**src/rtl/fetch_ctrl.sv**
```systemverilog
// fetch_ctrl: instruction-fetch sequencer.
//   Owns the PC update policy. Each cycle it produces next_inst_address and
//   pc_en for pc_reg. On an I-cache miss it freezes the PC and runs a
//   request/ack/done refill handshake. Redirects (jump/branch) and hazard
//   stalls are merged here. A redirect seen mid-miss is parked and replayed
//   once the refill has landed.
// Ports:
//   clk, rst             clock, synchronous active-high reset
//   inst_address         current PC (from pc_reg)
//   icache_hit           line holding inst_address is resident
//   stall                hazard hold request
//   jump/jump_target     jump redirect (wins over branch)
//   branch_taken/_target taken-branch redirect
//   refill_ack/_done     memory-side handshake
//   next_inst_address    D input of pc_reg
//   pc_en                pc_reg write enable (pc_reg.hit)
//   fetch_valid          instruction at inst_address is valid for IF/ID
//   refill_req/_addr     line refill request, line-aligned address
//   miss_count           saturating I-cache miss counter
module fetch_ctrl #(
  parameter logic [31:0] RESET_PC   = 32'h0000_0000,
  parameter int unsigned LINE_BYTES = 16
) (
  input  logic        clk,
  input  logic        rst,
  input  logic [31:0] inst_address,
  input  logic        icache_hit,
  input  logic        stall,
  input  logic        jump,
  input  logic [31:0] jump_target,
  input  logic        branch_taken,
  input  logic [31:0] branch_target,
  input  logic        refill_ack,
  input  logic        refill_done,
  output logic [31:0] next_inst_address,
  output logic        pc_en,
  output logic        fetch_valid,
  output logic        refill_req,
  output logic [31:0] refill_addr,
  output logic [31:0] miss_count
);

  localparam logic [31:0] LINE_MASK = ~(32'(LINE_BYTES) - 32'd1);

  typedef enum logic [1:0] {S_FETCH, S_MISS_REQ, S_MISS_WAIT, S_RETRY} state_e;

  state_e      state_q, state_d;
  logic        pend_vld_q, pend_vld_d;
  logic [31:0] pend_tgt_q, pend_tgt_d;
  logic [31:0] refill_addr_q, refill_addr_d;
  logic [31:0] miss_count_q, miss_count_d;

  logic        redirect;
  logic [31:0] redir_tgt;

  assign redirect  = jump | branch_taken;
  assign redir_tgt = jump ? jump_target : branch_target;

  always_comb begin
    state_d           = state_q;
    pend_vld_d        = pend_vld_q;
    pend_tgt_d        = pend_tgt_q;
    refill_addr_d     = refill_addr_q;
    miss_count_d      = miss_count_q;
    pc_en             = 1'b0;
    next_inst_address = inst_address;
    fetch_valid       = 1'b0;

    unique case (state_q)
      S_FETCH: begin
        if (redirect) begin
          pc_en             = 1'b1;
          next_inst_address = redir_tgt;
        end else if (stall) begin
          pc_en = 1'b0;
        end else if (icache_hit) begin
          pc_en             = 1'b1;
          next_inst_address = inst_address + 32'd4;
          fetch_valid       = 1'b1;
        end else begin
          refill_addr_d = inst_address & LINE_MASK;
          if (miss_count_q != 32'hFFFF_FFFF) miss_count_d = miss_count_q + 32'd1;
          state_d = S_MISS_REQ;
        end
      end

      S_MISS_REQ, S_MISS_WAIT: begin
        // PC frozen, stall irrelevant; newest redirect wins the parking slot.
        if (redirect) begin
          pend_vld_d = 1'b1;
          pend_tgt_d = redir_tgt;
        end
        if (state_q == S_MISS_REQ) begin
          // done may ride along with ack; skip the wait state in that case.
          if (refill_ack) state_d = refill_done ? S_RETRY : S_MISS_WAIT;
        end else if (refill_done) begin
          state_d = S_RETRY;
        end
      end

      S_RETRY: begin
        if (redirect) begin
          pc_en             = 1'b1;
          next_inst_address = redir_tgt;
        end else if (pend_vld_q) begin
          pc_en             = 1'b1;
          next_inst_address = pend_tgt_q;
        end
        pend_vld_d = 1'b0;
        state_d    = S_FETCH;
      end

      default: state_d = S_FETCH;
    endcase

    // Reset loads RESET_PC into pc_reg on the same edge that clears state.
    if (rst) begin
      pc_en             = 1'b1;
      next_inst_address = RESET_PC;
      fetch_valid       = 1'b0;
    end
  end

  always_ff @(posedge clk) begin
    if (rst) begin
      state_q       <= S_FETCH;
      pend_vld_q    <= 1'b0;
      pend_tgt_q    <= 32'd0;
      refill_addr_q <= 32'd0;
      miss_count_q  <= 32'd0;
    end else begin
      state_q       <= state_d;
      pend_vld_q    <= pend_vld_d;
      pend_tgt_q    <= pend_tgt_d;
      refill_addr_q <= refill_addr_d;
      miss_count_q  <= miss_count_d;
    end
  end

  assign refill_req  = (state_q == S_MISS_REQ);
  assign refill_addr = refill_addr_q;
  assign miss_count  = miss_count_q;

endmodule

```
**config.mk**
```make
export PLATFORM = asap7
export DESIGN_NAME = fetch_ctrl
export DESIGN_NICKNAME = d
export VERILOG_FILES = /design/src/rtl/fetch_ctrl.sv
export SDC_FILE = /design/constraint.sdc
export NUM_CORES = 1
export LEC_CHECK = 0
export BUFFER_PORTS_ARGS = -buffer_cell BUFx2_ASAP7_75t_R
export CORE_UTILIZATION = 44
export CORNER = TC
export CTS_CLUSTER_DIAMETER = 50
export DETAILED_ROUTE_END_ITERATION = 8
export PLACE_DENSITY = 0.71
export RECOVER_POWER = 25
export SYNTH_ARGS = -nofsm -noshare
export SYNTH_HDL_FRONTEND = slang
export SYNTH_SLANG_ARGS = --single-unit
```
**constraint.sdc**
```tcl
# times in ps, capacitances in fF
create_clock -name clk -period 360 [get_ports clk]
set_clock_uncertainty 5 [all_clocks]
set_input_delay 72 -clock clk [delete_from_list [all_inputs] [get_ports clk]]
set_output_delay 72 -clock clk [all_outputs]
set_load 1 [all_outputs]
```
==> flow_summary_export.csv, run 1 <==
group,metric,value,unit
drt,via_per_inst,7.65,
synthesis,synth_cells,965,
power_and_ir_drop,vdd.ir_drop.worst,3.03,mV
worst_setup_path,data_arrival_time_of_the_critical_path,338,ps
synthesis,synth.cell_area,112,um2
grt,first_global_vias,9371,
worst_setup_path,critical_path.reg2reg.startpoint,"state_q[1]",
worst_setup_path,worstReg2RegEnd,"miss_count[2]",
die,starting_density_of_the_core,45.0,%
placement,dp_hpwl,2480,um
layout,syn2layout_area_growth,28.5,%
synthesis,synth_async_sr_flop_share,0,%
clock_network,worst_skew_pair.late_latency,72,ps
synthesis,synth_seq_cells,95,
synthesis,synth_seq_area_share,24.7,%
worst_setup_path,critical_path.max_fanout,5,
die,num_io_pins,203,
worst_setup_path,timing_worst_setup_path_type,"flop to output port",
run_status,status,"finished, violations left",
drt,drt_drc_violations_left,0,
synthesis,synth.largest_area_cell,"DFFHQNx1_ASAP7_75t_R",
power_and_ir_drop,leakagePower,0.143,uW
synthesis,syn-mean-instance-area,0.116,um2
layout,nNetsFinal,1346,
timing,hold_viol,0,
drt,wl_per_cell,2.38,um
placement,port_buffers,198,
synthesis,post_synth_main_area_contributors,"DFFHQNx1_ASAP7_75t_R (25%), OA211x2_ASAP7_75t_R (9.6%), NAND2x1_ASAP7_75t_R (6.1%), BUFx2_ASAP7_75t_R (5.9%), AND2x2_ASAP7_75t_R (4.6%)",
die,die_x,18.0,um
synthesis,synth_cell_type_count,43,
worst_hold_path,hold_path_startpoint,"refill_done",
placement,dpl_worst_slack,-36.7,ps
synthesis,yosys.cell_count.top_type,"INVx1_ASAP7_75t_R",
grt,grt_max_degree,32,
worst_setup_path,cp-end-kind,"output port",
timing,worst_pin_slew,103,ps
layout,antenna_cells,0,
clock_network,clock_tree.buffer_depth,2,
job,max_cap_viol_count,0,
timing,rsz0062_at_grt,"true",
clock_network,cts_tree,"done",
placement,gp_congestion,0.594,
drt,first_pass_iteration_count_of_the_detailed_router,6,
worst_setup_path,reg2reg_depth,12,
timing,slew_viol_final,0,
worst_setup_path,worst-endpoint-required,283,ps
clock_network,clk_root_buffer_cell,"BUFx4_ASAP7_75t_R",
power_and_ir_drop,power_density,6080,nW/um2
timing,fin_tns_setup,-1354,ps
layout,layout.filler_cells,1345,
synthesis,synth.top_cells.by_count,"INVx1_ASAP7_75t_R (110), DFFHQNx1_ASAP7_75t_R (95), OA211x2_ASAP7_75t_R (92)",
worst_hold_path,timing.hold.worst_path_depth,3,
run_status,failed_checks,"setup timing",
clock_network,clock_tree.htree_level_count,3,
die,floorplan.die_area,323,um2
layout,final_util,57.8,%
timing,min_period_over_period,115,%
timing,fin_ws,-54.7,ps
layout,layout-drive-gt1-share,51.3,%
die,floorplan.core_area,249,um2
drt,drt_iter0_drc,343,
synthesis,number_of_warning_messages_in_the_yosys_log,1,
timing,worst_hold_slack,32.4,ps
timing,finalSetupViolCount,34,
worst_hold_path,holdCritPathClass,"input pin to flop",
timing,fmax,2.41,GHz
worst_setup_path,reg_to_reg_slack_setup,9,ps
clock_network,numCtsBuffers,9,
worst_hold_path,worst_hold_path.endpoint,"state_q[0]",
grt,grt-ovfl-total,0,
synthesis,synth-main-ff-cell,"DFFHQNx1_ASAP7_75t_R",
drt,postRouteWirelength,3240,um
grt,grt_usage,11.9,%
worst_setup_path,cp-start-kind,"flop",
timing,slew_headroom,67.8,%
die,placementRows,58,
clock_network,clk_pin_slew_worst_paths,31,ps
grt,wire_length_of_the_first_global_routing_pass,4920,um
clock_network,cts.sinks,95,
die,die_y,18.0,um
clock_network,cts_hold_buffers,0,
synthesis,synth_largest_type_area_fraction,24.7,%
timing,final.min_clock_period,415,ps
drt,ant_nets,0,
drt,vias,10400,
## how the worst max path moves through the flow
stage / start / to / slack, ps
3_3_place_gp: inst_address[5] / next_inst_address[14] / -37
4_1_cts: pend_vld_q / next_inst_address[28] / -53
3_5_place_dp: inst_address[5] / next_inst_address[14] / -37
5_1_grt: pend_vld_q / next_inst_address[28] / -62
6_report: pend_vld_q / next_inst_address[28] / -55
2_1_floorplan: inst_address[8] / next_inst_address[29] / 0.1
## registers in the layout, indices dropped and copies added, names as in the netlist
| register | count |
|---|---|
| miss_count | 32 |
| pend_tgt_q | 32 |
| refill_addr | 28 |
| state_q | 2 |
| pend_vld_q | 1 |
## placed cells by master (no fill, tap or decap), types with 13 or more instances in the layout
cell                  Yosys  routed
AND4x1_ASAP7_75t_R       28      27
AND5x1_ASAP7_75t_R       18      15
BUFx2_ASAP7_75t_R        91     171
OA211x2_ASAP7_75t_R      92      92
AO21x1_ASAP7_75t_R       59      59
AND2x2_ASAP7_75t_R       59      55
INVx1_ASAP7_75t_R       110     108
DFFHQNx1_ASAP7_75t_R     95      95
OR4x1_ASAP7_75t_R        13      13
BUFx6f_ASAP7_75t_R        5      37
AND3x1_ASAP7_75t_R       28      26
OA21x2_ASAP7_75t_R       28      28
AOI21x1_ASAP7_75t_R      33      33
BUFx3_ASAP7_75t_R         1     149
NAND2x1_ASAP7_75t_R      78      70
OR3x1_ASAP7_75t_R        53      53
OR2x2_ASAP7_75t_R        21      20
NOR2x1_ASAP7_75t_R       25      21
## per-stage QoR
step	instances	instance area, um2	power [uW]
2_1_floorplan	968	113	538
3_3_place_gp	1316	136	624
3_5_place_dp	1316	136	625
4_1_cts	1358	143	871
5_1_grt	1363	144	899
6_report	1363	144	877
## worst max-delay path, stage by stage (launching register included)
cell	delay, ps
DFFHQNx1_ASAP7_75t_R	75
BUFx6f_ASAP7_75t_R	32
AND2x4_ASAP7_75t_R	20
OR3x1_ASAP7_75t_R	27
OA211x2_ASAP7_75t_R	35
AO221x1_ASAP7_75t_R	34
OA21x2_ASAP7_75t_R	26
BUFx3_ASAP7_75t_R	18
## cell type report
cell class	instances	area [um2]	share of cell area (%)
tap	116	3.38	2.35
timing repair buffer	363	32.1	22.2
clock buffer	12	1.87	1.29
tie	4	0.175	0.121
clock inverter	4	0.860	0.596
sequential	95	27.7	19.2
inverter	110	4.84	3.36
multi-input combinational	659	73.3	50.8
## cell families (layout without fill, tap and decap cells)
kind of cell              Yosys count  in the layout  synth area share, %
AOI/OAI and AO/OA                 295            295                 32.1
xor gates and xnor gates           11             11                 1.57
buffers and inverters             210            489                 11.5
DFF                                95             95                 24.7
other                               1              4               0.0390
and+or+nand+nor                   353            353                 30.1
## report_power, final
group / switching [uW] / internal (uW) / leakage, uW
clock network: 124 / 111 / 0.00314
registers: 9.19 / 333 / 0.0209
logic: 142 / 158 / 0.119
total: 275 / 602 / 0.143
## metal layers
| layer | track usage (%) | vias to the layer above | part of all wire [%] | wire length (um) |
|---|---|---|---|---|
| M6 | 0 | 0 | 0 | 0 |
| M2 | 27.8 | 5476 | 37 | 1200 |
| M5 | 3.84 | 0 | 4.6 | 149 |
| M4 | 4.31 | 142 | 13 | 431 |
| M7 | 0 | - | 0 | 0 |
| M3 | 22.2 | 822 | 45 | 1460 |
| M1 | - | 3981 | - | - |
## repair_timing
| action | in CTS | in global routing |
|---|---|---|
| gates resized for setup | 65 | 19 |
| setup buffers | 18 | 5 |
| pin swaps | 42 | 23 |
| setup endpoints to repair | 33 | 40 |
| gates cloned | 8 | 0 |
Power figures use the tool's default switching activity.
==> run 2, diff against run 1 <==
--- a/config.mk
+++ b/config.mk
@@ -10,6 +10,7 @@
 export CORNER = TC
 export CTS_CLUSTER_DIAMETER = 50
 export DETAILED_ROUTE_END_ITERATION = 8
+export MAX_ROUTING_LAYER = M5
 export PLACE_DENSITY = 0.71
 export RECOVER_POWER = 25
 export SYNTH_ARGS = -nofsm -noshare
==> flow_summary_export.csv, run 2 (synthesis gave the netlist of run 1 again) <==
group,metric,value,unit
worst_setup_path,path_cells,"BUFx6f, AND2x4, OR3x1, OA211x2, AO221x1, OA21x2, BUFx3",
clock_network,numCtsBuffers,9,
timing,fmax,2.40,GHz
worst_hold_path,hold_path_startpoint,"refill_done",
worst_setup_path,cpPeakStageDelay,72,ps
grt,wire_length_of_the_first_global_routing_pass,4920,um
drt,vias,10400,
worst_setup_path,worst-endpoint-required,283,ps
die,starting_density_of_the_core,45.0,%
worst_setup_path,cp-end-kind,"output port",
run_status,status,"finished, violations left",
layout,mostFrequentLayoutCells,"BUFx2_ASAP7_75t_R (161), BUFx3_ASAP7_75t_R (142), INVx1_ASAP7_75t_R (106), DFFHQNx1_ASAP7_75t_R (95), OA211x2_ASAP7_75t_R (92)",
worst_setup_path,worstReg2RegEnd,"miss_count[27]",
worst_setup_path,data_arrival_time_of_the_critical_path,339,ps
placement,dp_hpwl,2440,um
die,die_y,18.0,um
drt,drt_iter0_drc,248,
worst_setup_path,critical_path.reg2reg.startpoint,"miss_count[0]",
timing,final.min_clock_period,416,ps
drt,m4_wirelength,390,um
worst_setup_path,timing_worst_setup_path_type,"flop to output port",
grt,first_global_vias,9479,
worst_setup_path,reg2reg_depth,6,
drt,first_pass_iteration_count_of_the_detailed_router,4,
drt,wl_per_cell,2.37,um
timing,slew_viol_final,0,
clock_network,cts_hold_buffers,0,
layout,final_util,58.3,%
worst_setup_path,worst_path_dominant_cell_family,"compound AO/OA/AOI/OAI gates",
grt,grt-ovfl-total,0,
job,max_cap_viol_count,0,
layout,layout-drive-gt1-share,51.3,%
drt,postRouteWirelength,3230,um
power_and_ir_drop,leakagePower,0.146,uW
drt,m3RoutedLength,1480,um
timing,finalSetupViolCount,32,
timing,slew_headroom,69.1,%
die,placementRows,58,
timing,fin_ws,-56.0,ps
clock_network,clock_tree.htree_level_count,3,
worst_hold_path,timing.hold.worst_path_depth,3,
grt,grt_usage,15.4,%
worst_hold_path,holdCritPathClass,"input pin to flop",
worst_setup_path,cp-start-kind,"flop",
clock_network,clock_tree.buffer_depth,2,
run_status,failed_checks,"setup timing",
worst_setup_path,reg_to_reg_slack_setup,22,ps
timing,worst_pin_slew,98.8,ps
clock_network,worst_skew_pair.late_latency,70,ps
worst_setup_path,worst_path_max_delay_cell,"DFFHQNx1_ASAP7_75t_R",
power_and_ir_drop,power_density,5950,nW/um2
die,num_io_pins,203,
clock_network,cts_tree,"done",
layout,antenna_cells,0,
clock_network,cts.sinks,95,
drt,ant_nets,0,
grt,grt_max_degree,43,
placement,gp_congestion,0.648,
drt,via_per_inst,7.66,
power_and_ir_drop,vdd.ir_drop.worst,1.94,mV
timing,rsz0062_at_grt,"true",
layout,layout.filler_cells,1365,
layout,syn2layout_area_growth,29.5,%
clock_network,clk_pin_slew_worst_paths,35,ps
timing,worst_hold_slack,32.5,ps
placement,dpl.cell_count,1310,
timing,min_period_over_period,116,%
worst_setup_path,worstPathBufferInverterCount,2,
timing,hold_viol,0,
die,floorplan.die_area,323,um2
clock_network,clk_root_buffer_cell,"BUFx4_ASAP7_75t_R",
layout,layout_commonest_cell,"BUFx2_ASAP7_75t_R",
layout,nNetsFinal,1344,
layout,stdcell_count,1361,
drt,drt_drc_violations_left,0,
placement,port_buffers,198,
drt,drt-m2-wl,1230,um
die,die_x,18.0,um
worst_setup_path,critical_path.max_fanout,8,
worst_hold_path,worst_hold_path.endpoint,"state_q[0]",
drt,top_routing_layer_in_use,"M5",
die,floorplan.core_area,249,um2
[run 2: worst max-delay path by stage]
stage | end | depth (start not counted) | start
2_1_floorplan | next_inst_address[29] | 7 | inst_address[8]
3_3_place_gp | next_inst_address[31] | 8 | inst_address[10]
3_5_place_dp | next_inst_address[31] | 8 | inst_address[10]
4_1_cts | next_inst_address[28] | 7 | pend_vld_q
5_1_grt | next_inst_address[28] | 7 | pend_vld_q
6_report | next_inst_address[28] | 7 | pend_vld_q
[run 2: layer usage]
layer	global-route usage (%)	vias up
M5	3.01	0
M4	3.28	131
M7	-	-
M3	22.8	810
M2	28.5	5497
M1	-	3981
M6	-	0
[run 2: power breakdown]
group	total (uW)	switching [uW]	internal, uW
sequential	342	8.98	333
clock	218	129	89.1
combinational	305	143	163
[run 2: layout make-up]
type	count	area [um2]	share of cell area [%]
Timing Repair Buffer	360	32.7	22.5
Tap cell	116	3.38	2.33
Clock inverter	5	1.40	0.963
Sequential cell	95	27.7	19.1
Clock buffer	11	1.47	1.01
Multi-Input combinational cell	660	73.6	50.6
Tie cell	4	0.175	0.120
Inverter	110	4.90	3.37
[run 2: timing repair]
item,CTS,global route
gates resized for setup,96,24
cloned,4,1
endpoints found under the setup margin,33,33
setup buffers,19,12
pin swaps,42,31
[run 2: worst register-to-register path, delay by kind of cell, from the launching register on]
kind,cells,stage delay (ps)
compound gates,1,37
buf+inv,1,37
flops,1,65
simple gates,4,184
[run 2: stage by stage]
step                      power [uW]  worst slack, ps  instance area (um2)  setup TNS (ps)
final                            865            -56.0                  145           -1218
after global routing             887            -63.1                  145           -1529
after CTS                        855            -53.8                  143           -1177
after detailed placement         623            -37.8                  135            -902
after floorplan                  538            0.138                  113               0
after global placement           622            -37.4                  135            -882
